==> src/rtl/l2_evict_writeback.sv <==
// l2_evict_writeback: one-entry victim buffer that drains an evicted dirty L2
// line to memory as an ascending burst of s_beat-wide beats, and offers a
// combinational line-address snoop against the buffered copy while it is held.
module l2_evict_writeback #(
   parameter int s_offset  = 5,
   parameter int s_line    = 8 * 2**s_offset,
   parameter int s_beat    = 64,
   parameter int num_beats = s_line / s_beat
) (
   input  logic              clk,
   input  logic              rst,
   input  logic              evict_req,
   input  logic [31:0]       evict_addr,
   input  logic [s_line-1:0] evict_line,
   output logic              evict_ready,
   output logic              evict_done,
   output logic              mem_write,
   output logic [31:0]       mem_address,
   output logic [s_beat-1:0] mem_wdata,
   input  logic              mem_resp,
   input  logic [31:0]       snoop_addr,
   output logic              snoop_hit,
   output logic [s_line-1:0] snoop_line
);

   localparam int beat_w = (num_beats > 1) ? $clog2(num_beats) : 1;
   localparam int tag_w  = 32 - s_offset;
   localparam logic [beat_w-1:0] last_beat = beat_w'(num_beats - 1);

   typedef enum logic [1:0] {
      IDLE  = 2'd0,
      BURST = 2'd1,
      DONE  = 2'd2
   } state_t;

   state_t            state;
   logic              valid;
   logic [beat_w-1:0] beat;
   logic [tag_w-1:0]  buf_tag;
   logic [s_line-1:0] buf_line;

   // Beat view of the buffered line; beat 0 is the least significant slice.
   logic [s_beat-1:0] beat_data [num_beats];

   for (genvar i = 0; i < num_beats; i++) begin : g_beat
      assign beat_data[i] = buf_line[i*s_beat +: s_beat];
   end

   // Offset bits of both addresses play no part: the buffer works on whole lines.
   logic unused_offset_bits;
   assign unused_offset_bits = ^{evict_addr[s_offset-1:0], snoop_addr[s_offset-1:0]};

   // Capture on accept, step through the beats on each memory acknowledge,
   // then pulse done for one cycle before reopening the buffer.
   always_ff @(posedge clk or posedge rst) begin
      if (rst) begin
         state       <= IDLE;
         valid       <= 1'b0;
         beat        <= '0;
         buf_tag     <= '0;
         buf_line    <= '0;
         evict_ready <= 1'b1;
         evict_done  <= 1'b0;
         mem_write   <= 1'b0;
      end else begin
         case (state)
            IDLE: begin
               evict_done <= 1'b0;
               if (evict_req) begin
                  buf_tag     <= evict_addr[31:s_offset];
                  buf_line    <= evict_line;
                  valid       <= 1'b1;
                  beat        <= '0;
                  evict_ready <= 1'b0;
                  mem_write   <= 1'b1;
                  state       <= BURST;
               end
            end
            BURST: begin
               if (mem_resp) begin
                  if (beat == last_beat) begin
                     valid      <= 1'b0;
                     mem_write  <= 1'b0;
                     evict_done <= 1'b1;
                     state      <= DONE;
                  end else begin
                     beat <= beat + beat_w'(1);
                  end
               end
            end
            DONE: begin
               evict_done  <= 1'b0;
               evict_ready <= 1'b1;
               beat        <= '0;
               state       <= IDLE;
            end
            default: begin
               state       <= IDLE;
               valid       <= 1'b0;
               beat        <= '0;
               evict_ready <= 1'b1;
               evict_done  <= 1'b0;
               mem_write   <= 1'b0;
            end
         endcase
      end
   end

   assign mem_address = {buf_tag, {s_offset{1'b0}}};
   assign mem_wdata   = beat_data[beat];
   assign snoop_hit   = valid && (snoop_addr[31:s_offset] == buf_tag);
   assign snoop_line  = buf_line;

endmodule

==> config.mk <==
export PLATFORM = ihp-sg13g2
export DESIGN_NAME = l2_evict_writeback
export DESIGN_NICKNAME = d
export VERILOG_FILES = /design/src/rtl/l2_evict_writeback.sv
export SDC_FILE = /design/constraint.sdc
export NUM_CORES = 1
export LEC_CHECK = 0
export CORE_MARGIN = 24
export CORE_UTILIZATION = 54
export CTS_BUF_LIST = sg13g2_buf_8 sg13g2_buf_16
export DETAILED_ROUTE_END_ITERATION = 6
export DONT_BUFFER_PORTS = 1
export PLACE_DENSITY = 0.75
export SETUP_SLACK_MARGIN = 0.05
export SLEW_MARGIN = 20
export SYNTH_ARGS = -nofsm -noshare
export SYNTH_HDL_FRONTEND = slang
export SYNTH_SLANG_ARGS = --single-unit
==> constraint.sdc <==
create_clock -name clk -period 5.5 [get_ports clk]
set_input_delay 0.275 -clock clk [delete_from_list [all_inputs] [get_ports clk]]
set_output_delay 0.275 -clock clk [all_outputs]
set_load 0.02 [all_outputs]
==> flow_summary.rst, run 1 <==
.. list-table::
   :header-rows: 1

   * - Metric
     - Value
   * - Result of the run
     - completed
   * - Core ar.
     - 0.0439 sq mm
   * - Worst setup path endpoint
     - mem_wdata[4]
   * - Initial core utilization
     - 55.0%
   * - Num CTS Buffers
     - 46
   * - Synth-to-layout area growth
     - 5.17%
   * - Max Cap Viol
     - 0
   * - Slew of the pin with the lowest slew margin
     - between 500 and 600 ps
   * - Fin area
     - roughly 0.025 sq mm
   * - Synth cell count leaders
     - sg13g2_dfrbpq_1, sg13g2_mux2_1, sg13g2_mux4_1
   * - Most repeated cell in the gate-level netlist after synthesis
     - sg13g2_dfrbpq_1
   * - Post-CTS Setup Repair Bufs
     - 0
   * - Antenna-violating nets left
     - 0
   * - First-pass iteration count of the detailed router
     - 4
   * - Setup repair after global routing missed its margin
     - false
   * - Tap Cells
     - 0
   * - Worst hold path class
     - primary input to flop
   * - Share of synthesized cell area in and, or, nand and nor gates
     - less than 1%
   * - Number of clock sinks
     - between 200 and 300
   * - Antenna violations before repair
     - 0
   * - Signal arrival time at the worst endpoint
     - approximately 2200 ps
   * - Area fraction in compound gates after synthesis
     - less than 1%
   * - Port Buf Inserts
     - 0
   * - Vert. Die Dim
     - 259 microns
   * - Global router's overall resource usage
     - a little under an eighth
   * - Vias in the first global route
     - between 7000 and 8000
   * - Multiplexer share of the synthesized area
     - between 30% and 40%
   * - Critical path startpoint
     - beat[0]
   * - Worst path max stage delay
     - 390 ps
   * - Flop and latch count out of synthesis
     - 290
   * - Metal2 WL
     - 31.2 mm
   * - Pre-CTS setup slack
     - 3090 ps
   * - Length of routed Metal4 wiring
     - about 1.3 mm
   * - Worst Setup Slack, final
     - approximately 3000 ps
   * - Relative slew margins
     - approximately four fifths
   * - Post-layout min period
     - approximately 2500 ps
   * - Clock Tree Root
     - sg13g2_buf_8
   * - Number of resized instances in the post-cts repair step
     - 0
   * - Primary flip-flop cell chosen by synthesis mapping
     - sg13g2_dfrbpq_1
   * - Vias per cell
     - 8.53
   * - Count of boundary I/O pins
     - roughly 700
   * - Final Hold Fails
     - 0
   * - Highest Clock Rate
     - between 400 and 500 MHz
   * - Combined buffer and inverter count along the critical path
     - 4
   * - Wire length on Metal3
     - 28.3 mm
   * - Worst Path Max Fanout
     - 8
   * - Number of cells in the design after placement
     - 812
   * - Final global-route overflow total
     - 0
   * - Cell count along the critical path
     - 5
   * - Worst reg2reg path endpoint
     - snoop_line[177]
   * - Area share of the leading cell type in the synthesized netlist
     - roughly 60%
   * - Dominant combinational cell family by area after synthesis
     - multiplexers
   * - Top metal layer carrying routed signals
     - Metal5
   * - Horizontal die dimension
     - 259 microns
   * - Gate count after technology mapping
     - between 700 and 800
   * - Cell repeated most along the worst path
     - sg13g2_buf_1
   * - Mean area per synthesized cell
     - 32.1 sq um
   * - Mapped cell area
     - roughly 0.024 sq mm
   * - Count of distinct cell types in the synthesized netlist
     - 23
   * - VDD IR max
     - approximately 4.7 mV
   * - Final layout net count
     - 1184
   * - Post-route fraction of the period consumed by the critical path
     - between 40% and 50%
   * - Die Outline Area
     - around 0.067 sq mm
   * - Biggest area consumer among synthesized cells
     - sg13g2_dfrbpq_1
   * - Endpoint required time on the critical path
     - roughly 5200 ps
   * - Max Transition Viols Final
     - 0
   * - YS warnings
     - 1
   * - Layout cell share with drive strength beyond 1
     - under 10%
   * - Number of vias in the routed layout
     - 7350
   * - Reg-to-reg startpoint
     - state[1]
   * - Routability cong.
     - between 0.6 and 0.7
   * - Maximum number of pins on one net before global-route repair
     - 9
   * - Reg2Reg Depth
     - 9
   * - Power density over cell area
     - 389 mW/mm^2
   * - Hold-fix buffers, CTS
     - 0
   * - Sum of net half-perimeters after detailed placement
     - ~52 mm
   * - Synthesized-area fraction occupied by xor and xnor cells
     - 1.62%
   * - Global-route wire length before repair
     - between 80 and 90 mm
   * - Largest cells by area after synthesis
     - sg13g2_dfrbpq_1, sg13g2_mux2_1, sg13g2_mux4_1
   * - Cell Count, Final, Fillers Out
     - 862
   * - Slack of the worst reg-to-reg path
     - around 3200 ps
   * - Clock buffer depth
     - 3
   * - Wirelength, routed
     - between 60 and 70 mm
   * - Slowest stage cell, crit path
     - sg13g2_mux4_1
   * - Number of max-fanout violations in the final report
     - 0
   * - Ordered cell list for the critical path
     - buf_1 -> buf_1 -> buf_1 -> buf_1 -> mux4_1
   * - Leakage
     - between 1000 and 1500 nW
   * - Final-report setup violation count
     - 0
   * - H-tree Lvls
     - 3
   * - Row count
     - 55
   * - Worst skew pair latency
     - a little over 300 ps
   * - Average routed wire per standard cell
     - 70.6 microns
   * - Remaining design rule violation count
     - 0
   * - Sum of negative setup slack
     - 0 ps
   * - Crit-path leading delay family
     - buffers and inverters
   * - Share of the yosys chip area belonging to registers
     - between 50% and 60%
   * - Worst setup EP type
     - output port
   * - Category of the most critical setup path
     - flop to output port
   * - Reg clk slew, reported paths
     - ~20 ps
   * - CTS tree
     - done
   * - Skew final
     - ~8.5 ps
   * - Cell Area, Placed
     - between 0.02 and 0.025 sq mm
   * - Launching element type of the critical path
     - flop
   * - Antenna Diode Count
     - 0
   * - Detailed Route Iter0 Violations
     - slightly below 300
-- metal layers --
layer	GRT usage (%)	vias to the layer above
Metal1	-	3320
Metal3	18.6	167
Metal2	27.5	3857
Metal4	0.152	6
Metal5	0.0354	-
-- flip-flops by register name, indices dropped and copies added (netlist names) --
signal / flops
beat: 2
state: 2
evict_done: 1
evict_ready: 1
snoop_line: 256
buf_tag: 27
valid: 1
-- cell usage in the layout, fill, tap and decap left out, drive strengths merged, types with 2 or more instances in the layout --
| cell | n |
|---|---|
| dfrbpq | 290 |
| mux2 | 283 |
| buf | 160 |
| mux4 | 64 |
| xnor2 | 15 |
| xor2 | 12 |
| nor4 | 5 |
| inv | 5 |
| tielo | 5 |
| nand4 | 4 |
| o21ai | 4 |
| nor2b | 4 |
| nor2 | 3 |
| nand2b | 2 |
| nand3 | 2 |
| a21oi | 2 |
-- metrics by stage --
| step | util, % | hold slack [ps] | total power [mW] |
|---|---|---|---|
| detailed placement | 53.1 | 318 | 8.08 |
| CTS | 57.8 | 65.4 | 9.90 |
| finish | 57.8 | 97.3 | 9.87 |
| global route | 57.8 | 58.6 | 10.2 |
| floorplan | - | 283 | 7.57 |
| global placement | 53.1 | 300 | 8.00 |
-- worst register-to-register path, stage by stage (launching register included) --
cell,delay (ps)
sg13g2_dfrbpq_1,220
sg13g2_nor2b_2,80
sg13g2_nor2b_2,250
sg13g2_buf_1,200
sg13g2_buf_1,180
sg13g2_buf_1,220
sg13g2_buf_1,270
sg13g2_buf_1,250
sg13g2_buf_1,260
sg13g2_mux2_1,230
-- area by class of cell --
type / count / area [sq um]
Clock buffer: 50 / 2070
Fill cell: 1957 / 18500
Inverter: 5 / 27.2
Multi-Input combinational cell: 402 / 8250
Sequential cell: 290 / 14200
Tie cell: 5 / 36.3
Timing Repair Buffer: 110 / 798
-- cell families after synthesis --
family	count (synthesis)
AOI/OAI and AO/OA	6
xor gates and xnor gates	27
buffers and inverters	59
DFF	290
muxes	347
other	1
and+or+nand+nor	22
-- power breakdown --
group | switching, mW | internal (mW)
clock | 0.604 | 1.20
combinational | 0.999 | 1.29
sequential | 1.46 | 4.32
-- how the worst min path moves through the flow --
stage | from | to | slack, ps | depth (start not counted)
floorplan | state[1] | beat[1] | 280 | 1
global placement | state[1] | beat[1] | 300 | 1
detailed placement | state[1] | beat[1] | 320 | 1
CTS | evict_line[156] | snoop_line[156] | 70 | 1
global route | evict_line[92] | snoop_line[92] | 60 | 1
finish | evict_line[156] | snoop_line[156] | 100 | 1
(Power assumes the default switching activity.)
==> run 2, diff against run 1 <==
- ABC_AREA: default -> 1
- PLACE_DENSITY: 0.75 -> 0.72
- clock period: 5.5 -> 2.3 ns (I/O delays scaled with it)
==> run 2 against run 1 <==
  * Sequential cell count is the same
  * Sequential share of layout area shrank 9.8 points
  * Highest routed layer unchanged
  * Final area grew 21%
  * Largest cell class unchanged
  * Utilization grew 9.9 points
  * Critical path depth grew 1
==> flow_summary.rst, run 2 <==
.. list-table::
   :header-rows: 1

   * - Metric
     - Value
   * - Result of the run
     - completed
   * - Slew of the pin with the lowest slew margin
     - about 390 ps
   * - Power density over cell area
     - roughly 800 mW/mm^2
   * - Commonest cells after routing, fill and taps aside
     - sg13g2_dfrbpq_1, sg13g2_dlygate4sd3_1, sg13g2_mux2_1
   * - Utilization after layout
     - between 60% and 70%
   * - Final layout net count
     - around 1800
   * - Mean area per synthesized cell
     - approximately 23 sq um
   * - Endpoint required time on the critical path
     - ~2200 ps
   * - Num CTS Buffers
     - 46
   * - Antenna violations before repair
     - 0
   * - Largest cells by area after synthesis
     - sg13g2_dfrbpq_1, sg13g2_mux2_1, sg13g2_buf_16
   * - Leakage
     - between 1000 and 1500 nW
   * - Worst skew pair latency
     - around 300 ps
   * - Gate count after technology mapping
     - about 1100
   * - Antenna Diode Count
     - 0
   * - Remaining design rule violation count
     - 0
   * - Final-report setup violation count
     - 0
   * - Post-layout power
     - 24.3 mW
   * - Antenna-violating nets left
     - 0
   * - Post-layout min period
     - between 2000 and 2500 ps
   * - Wirelength, routed
     - around 80 mm
   * - Synth-to-layout area growth
     - 23.6%
   * - Most frequent standard cell in the layout excluding fill and tap cells
     - sg13g2_dfrbpq_1
   * - Vias in the first global route
     - roughly 11000
   * - Row count
     - 56
   * - Reg clk slew, reported paths
     - roughly 30 ps
   * - Highest Clock Rate
     - between 400 and 500 MHz
   * - Clock buffer depth
     - 3
   * - Biggest area consumer among synthesized cells
     - sg13g2_dfrbpq_1
   * - Worst hold path class
     - primary input to flop
   * - Primary flip-flop cell chosen by synthesis mapping
     - sg13g2_dfrbpq_1
   * - Core ar.
     - ~0.045 sq mm
   * - Setup repair after global routing missed its margin
     - false
   * - Number of vias in the routed layout
     - approximately 11000
   * - Area share of the leading cell type in the synthesized netlist
     - 57.1%
   * - Count of distinct cell types in the synthesized netlist
     - 23
   * - Global router's overall resource usage
     - 13.6%
   * - Category of the most critical setup path
     - flop to output port
   * - Worst setup EP type
     - output port
   * - Final global-route overflow total
     - 0
   * - Vias per cell
     - roughly 7.7
   * - Share of the yosys chip area belonging to registers
     - a little under three fifths
   * - Vert. Die Dim
     - between 200 and 300 microns
   * - Detailed Route Iter0 Violations
     - around 1300
   * - First-pass iteration count of the detailed router
     - 5
   * - H-tree Lvls
     - 3
   * - Length of routed Metal4 wiring
     - between 5 and 6 mm
   * - Signal arrival time at the worst endpoint
     - 1890 ps
   * - Max Transition Viols Final
     - 0
   * - Number of max-fanout violations in the final report
     - 0
   * - Launching element type of the critical path
     - flop
   * - Initial core utilization
     - between 50% and 60%
   * - Sum of net half-perimeters after detailed placement
     - about 55 mm
   * - Average routed wire per standard cell
     - between 50 and 60 microns
   * - Relative slew margins
     - 84.3%
   * - Maximum number of pins on one net before global-route repair
     - 9
   * - Count of boundary I/O pins
     - between 600 and 700
   * - Wire length on Metal3
     - around 35 mm
   * - # fillers
     - ~1700
   * - VDD IR max
     - about 26 mV
   * - Flop and latch count out of synthesis
     - 290
   * - Tap Cells
     - 0
   * - Most repeated cell in the gate-level netlist after synthesis
     - sg13g2_dfrbpq_1
   * - Max Cap Viol
     - 0
   * - Number of resized instances in the post-cts repair step
     - 0
   * - Post-route fraction of the period consumed by the critical path
     - 87.2%
   * - YS warnings
     - 1
   * - Skew final
     - slightly above 9 ps
   * - Layout cell share with drive strength beyond 1
     - under 10%
   * - Die Outline Area
     - roughly 0.069 sq mm
   * - Number of clock sinks
     - 290
   * - Horizontal die dimension
     - ~260 microns
   * - Synth cell count leaders
     - sg13g2_dfrbpq_1, sg13g2_mux2_1, sg13g2_o21ai_1
   * - Clock Tree Root
     - sg13g2_buf_8
   * - Port Buf Inserts
     - 0
   * - Sum of negative setup slack
     - 0 ps
   * - CTS tree
     - done
   * - Worst Path Max Fanout
     - 8
   * - Mapped cell area
     - approximately 0.025 sq mm
   * - Number of flip-flops under the largest register name
     - around 260
   * - Global-route wire length before repair
     - just over 100 mm
   * - Metal2 WL
     - 38.6 mm
   * - Final Hold Fails
     - 0
   * - Routability cong.
     - ~0.68
## run 2: cell types whose count changed after synthesis, sizes merged, moves of 51 or more
cell    previous run  this run
a22oi              0        65
mux4              64         0
nand2              0        51
nand2b             2        71
nor2               3        55
o21ai              4       131
## run 2: layout make-up
| class | count | area [sq um] | area share (%) |
|---|---|---|---|
| Clock buffer | 50 | 2070 | 6.74 |
| Inverter | 30 | 171 | 0.554 |
| Tie cell | 5 | 36.3 | 0.118 |
| Sequential cell | 290 | 14200 | 46.2 |
| Timing Repair Buffer | 442 | 5810 | 18.9 |
| Multi-Input combinational cell | 667 | 8470 | 27.5 |
## run 2: cell families after synthesis
family	synth area share, %
other	0.0292
flip-flops	57.1
AO/OA/AOI/OAI	8.28
multiplexers	19.6
XOR/XNOR	0.350
buffers and inverters	8.84
AND/OR/NAND/NOR	5.78
## run 2: timing repair
action	in CTS	in global routing
hold buffers	241	44
setup buffers	0	0
endpoints found under the hold margin	287	45
## run 2: worst paths after layout
kind                          start              end  slack (ps)  depth (start not counted)
setup / recovery            beat[1]     mem_wdata[9]         290                          6
hold / removal             mem_resp          beat[0]          20                          3
setup reg to reg           state[0]  snoop_line[147]         810                          6
hold reg to reg            state[1]      evict_ready         310                          1
max in group asynchronous       rst  snoop_line[148]        1460                          4
min in group asynchronous       rst  snoop_line[137]         130                          2
## run 2: stage by stage
stage	setup WS, ps	instance area (sq um)	hold slack [ps]	std cells
floorplan	710	24900	226	1067
global placement	772	24000	233	1149
detailed placement	768	24000	235	1149
CTS	405	30000	-74.6	1440
global route	153	30800	13.2	1484
finish	294	30800	23.6	1484
## run 2: power by group
part | switching (mW) | total [mW] | internal, mW
Sequential | 3.65 | 13.9 | 10.3
Clock | 1.52 | 4.39 | 2.87
Combinational | 3.31 | 5.99 | 2.67
## run 2: critical path: stages (launching register included)
cell and delay (ps):
sg13g2_dfrbpq_1 240, sg13g2_buf_1 180, sg13g2_buf_1 240, sg13g2_buf_1 210, sg13g2_buf_1 190, sg13g2_buf_1 240, sg13g2_o21ai_1 280
## run 2: routing by layer
metal	global-route usage [%]	vias up	part of all wire, %
Metal1	-	4810	-
Metal2	33.1	5670	48
Metal3	21.8	841	44
Metal4	0.708	33	6.9
Metal5	0.115	-	0.31
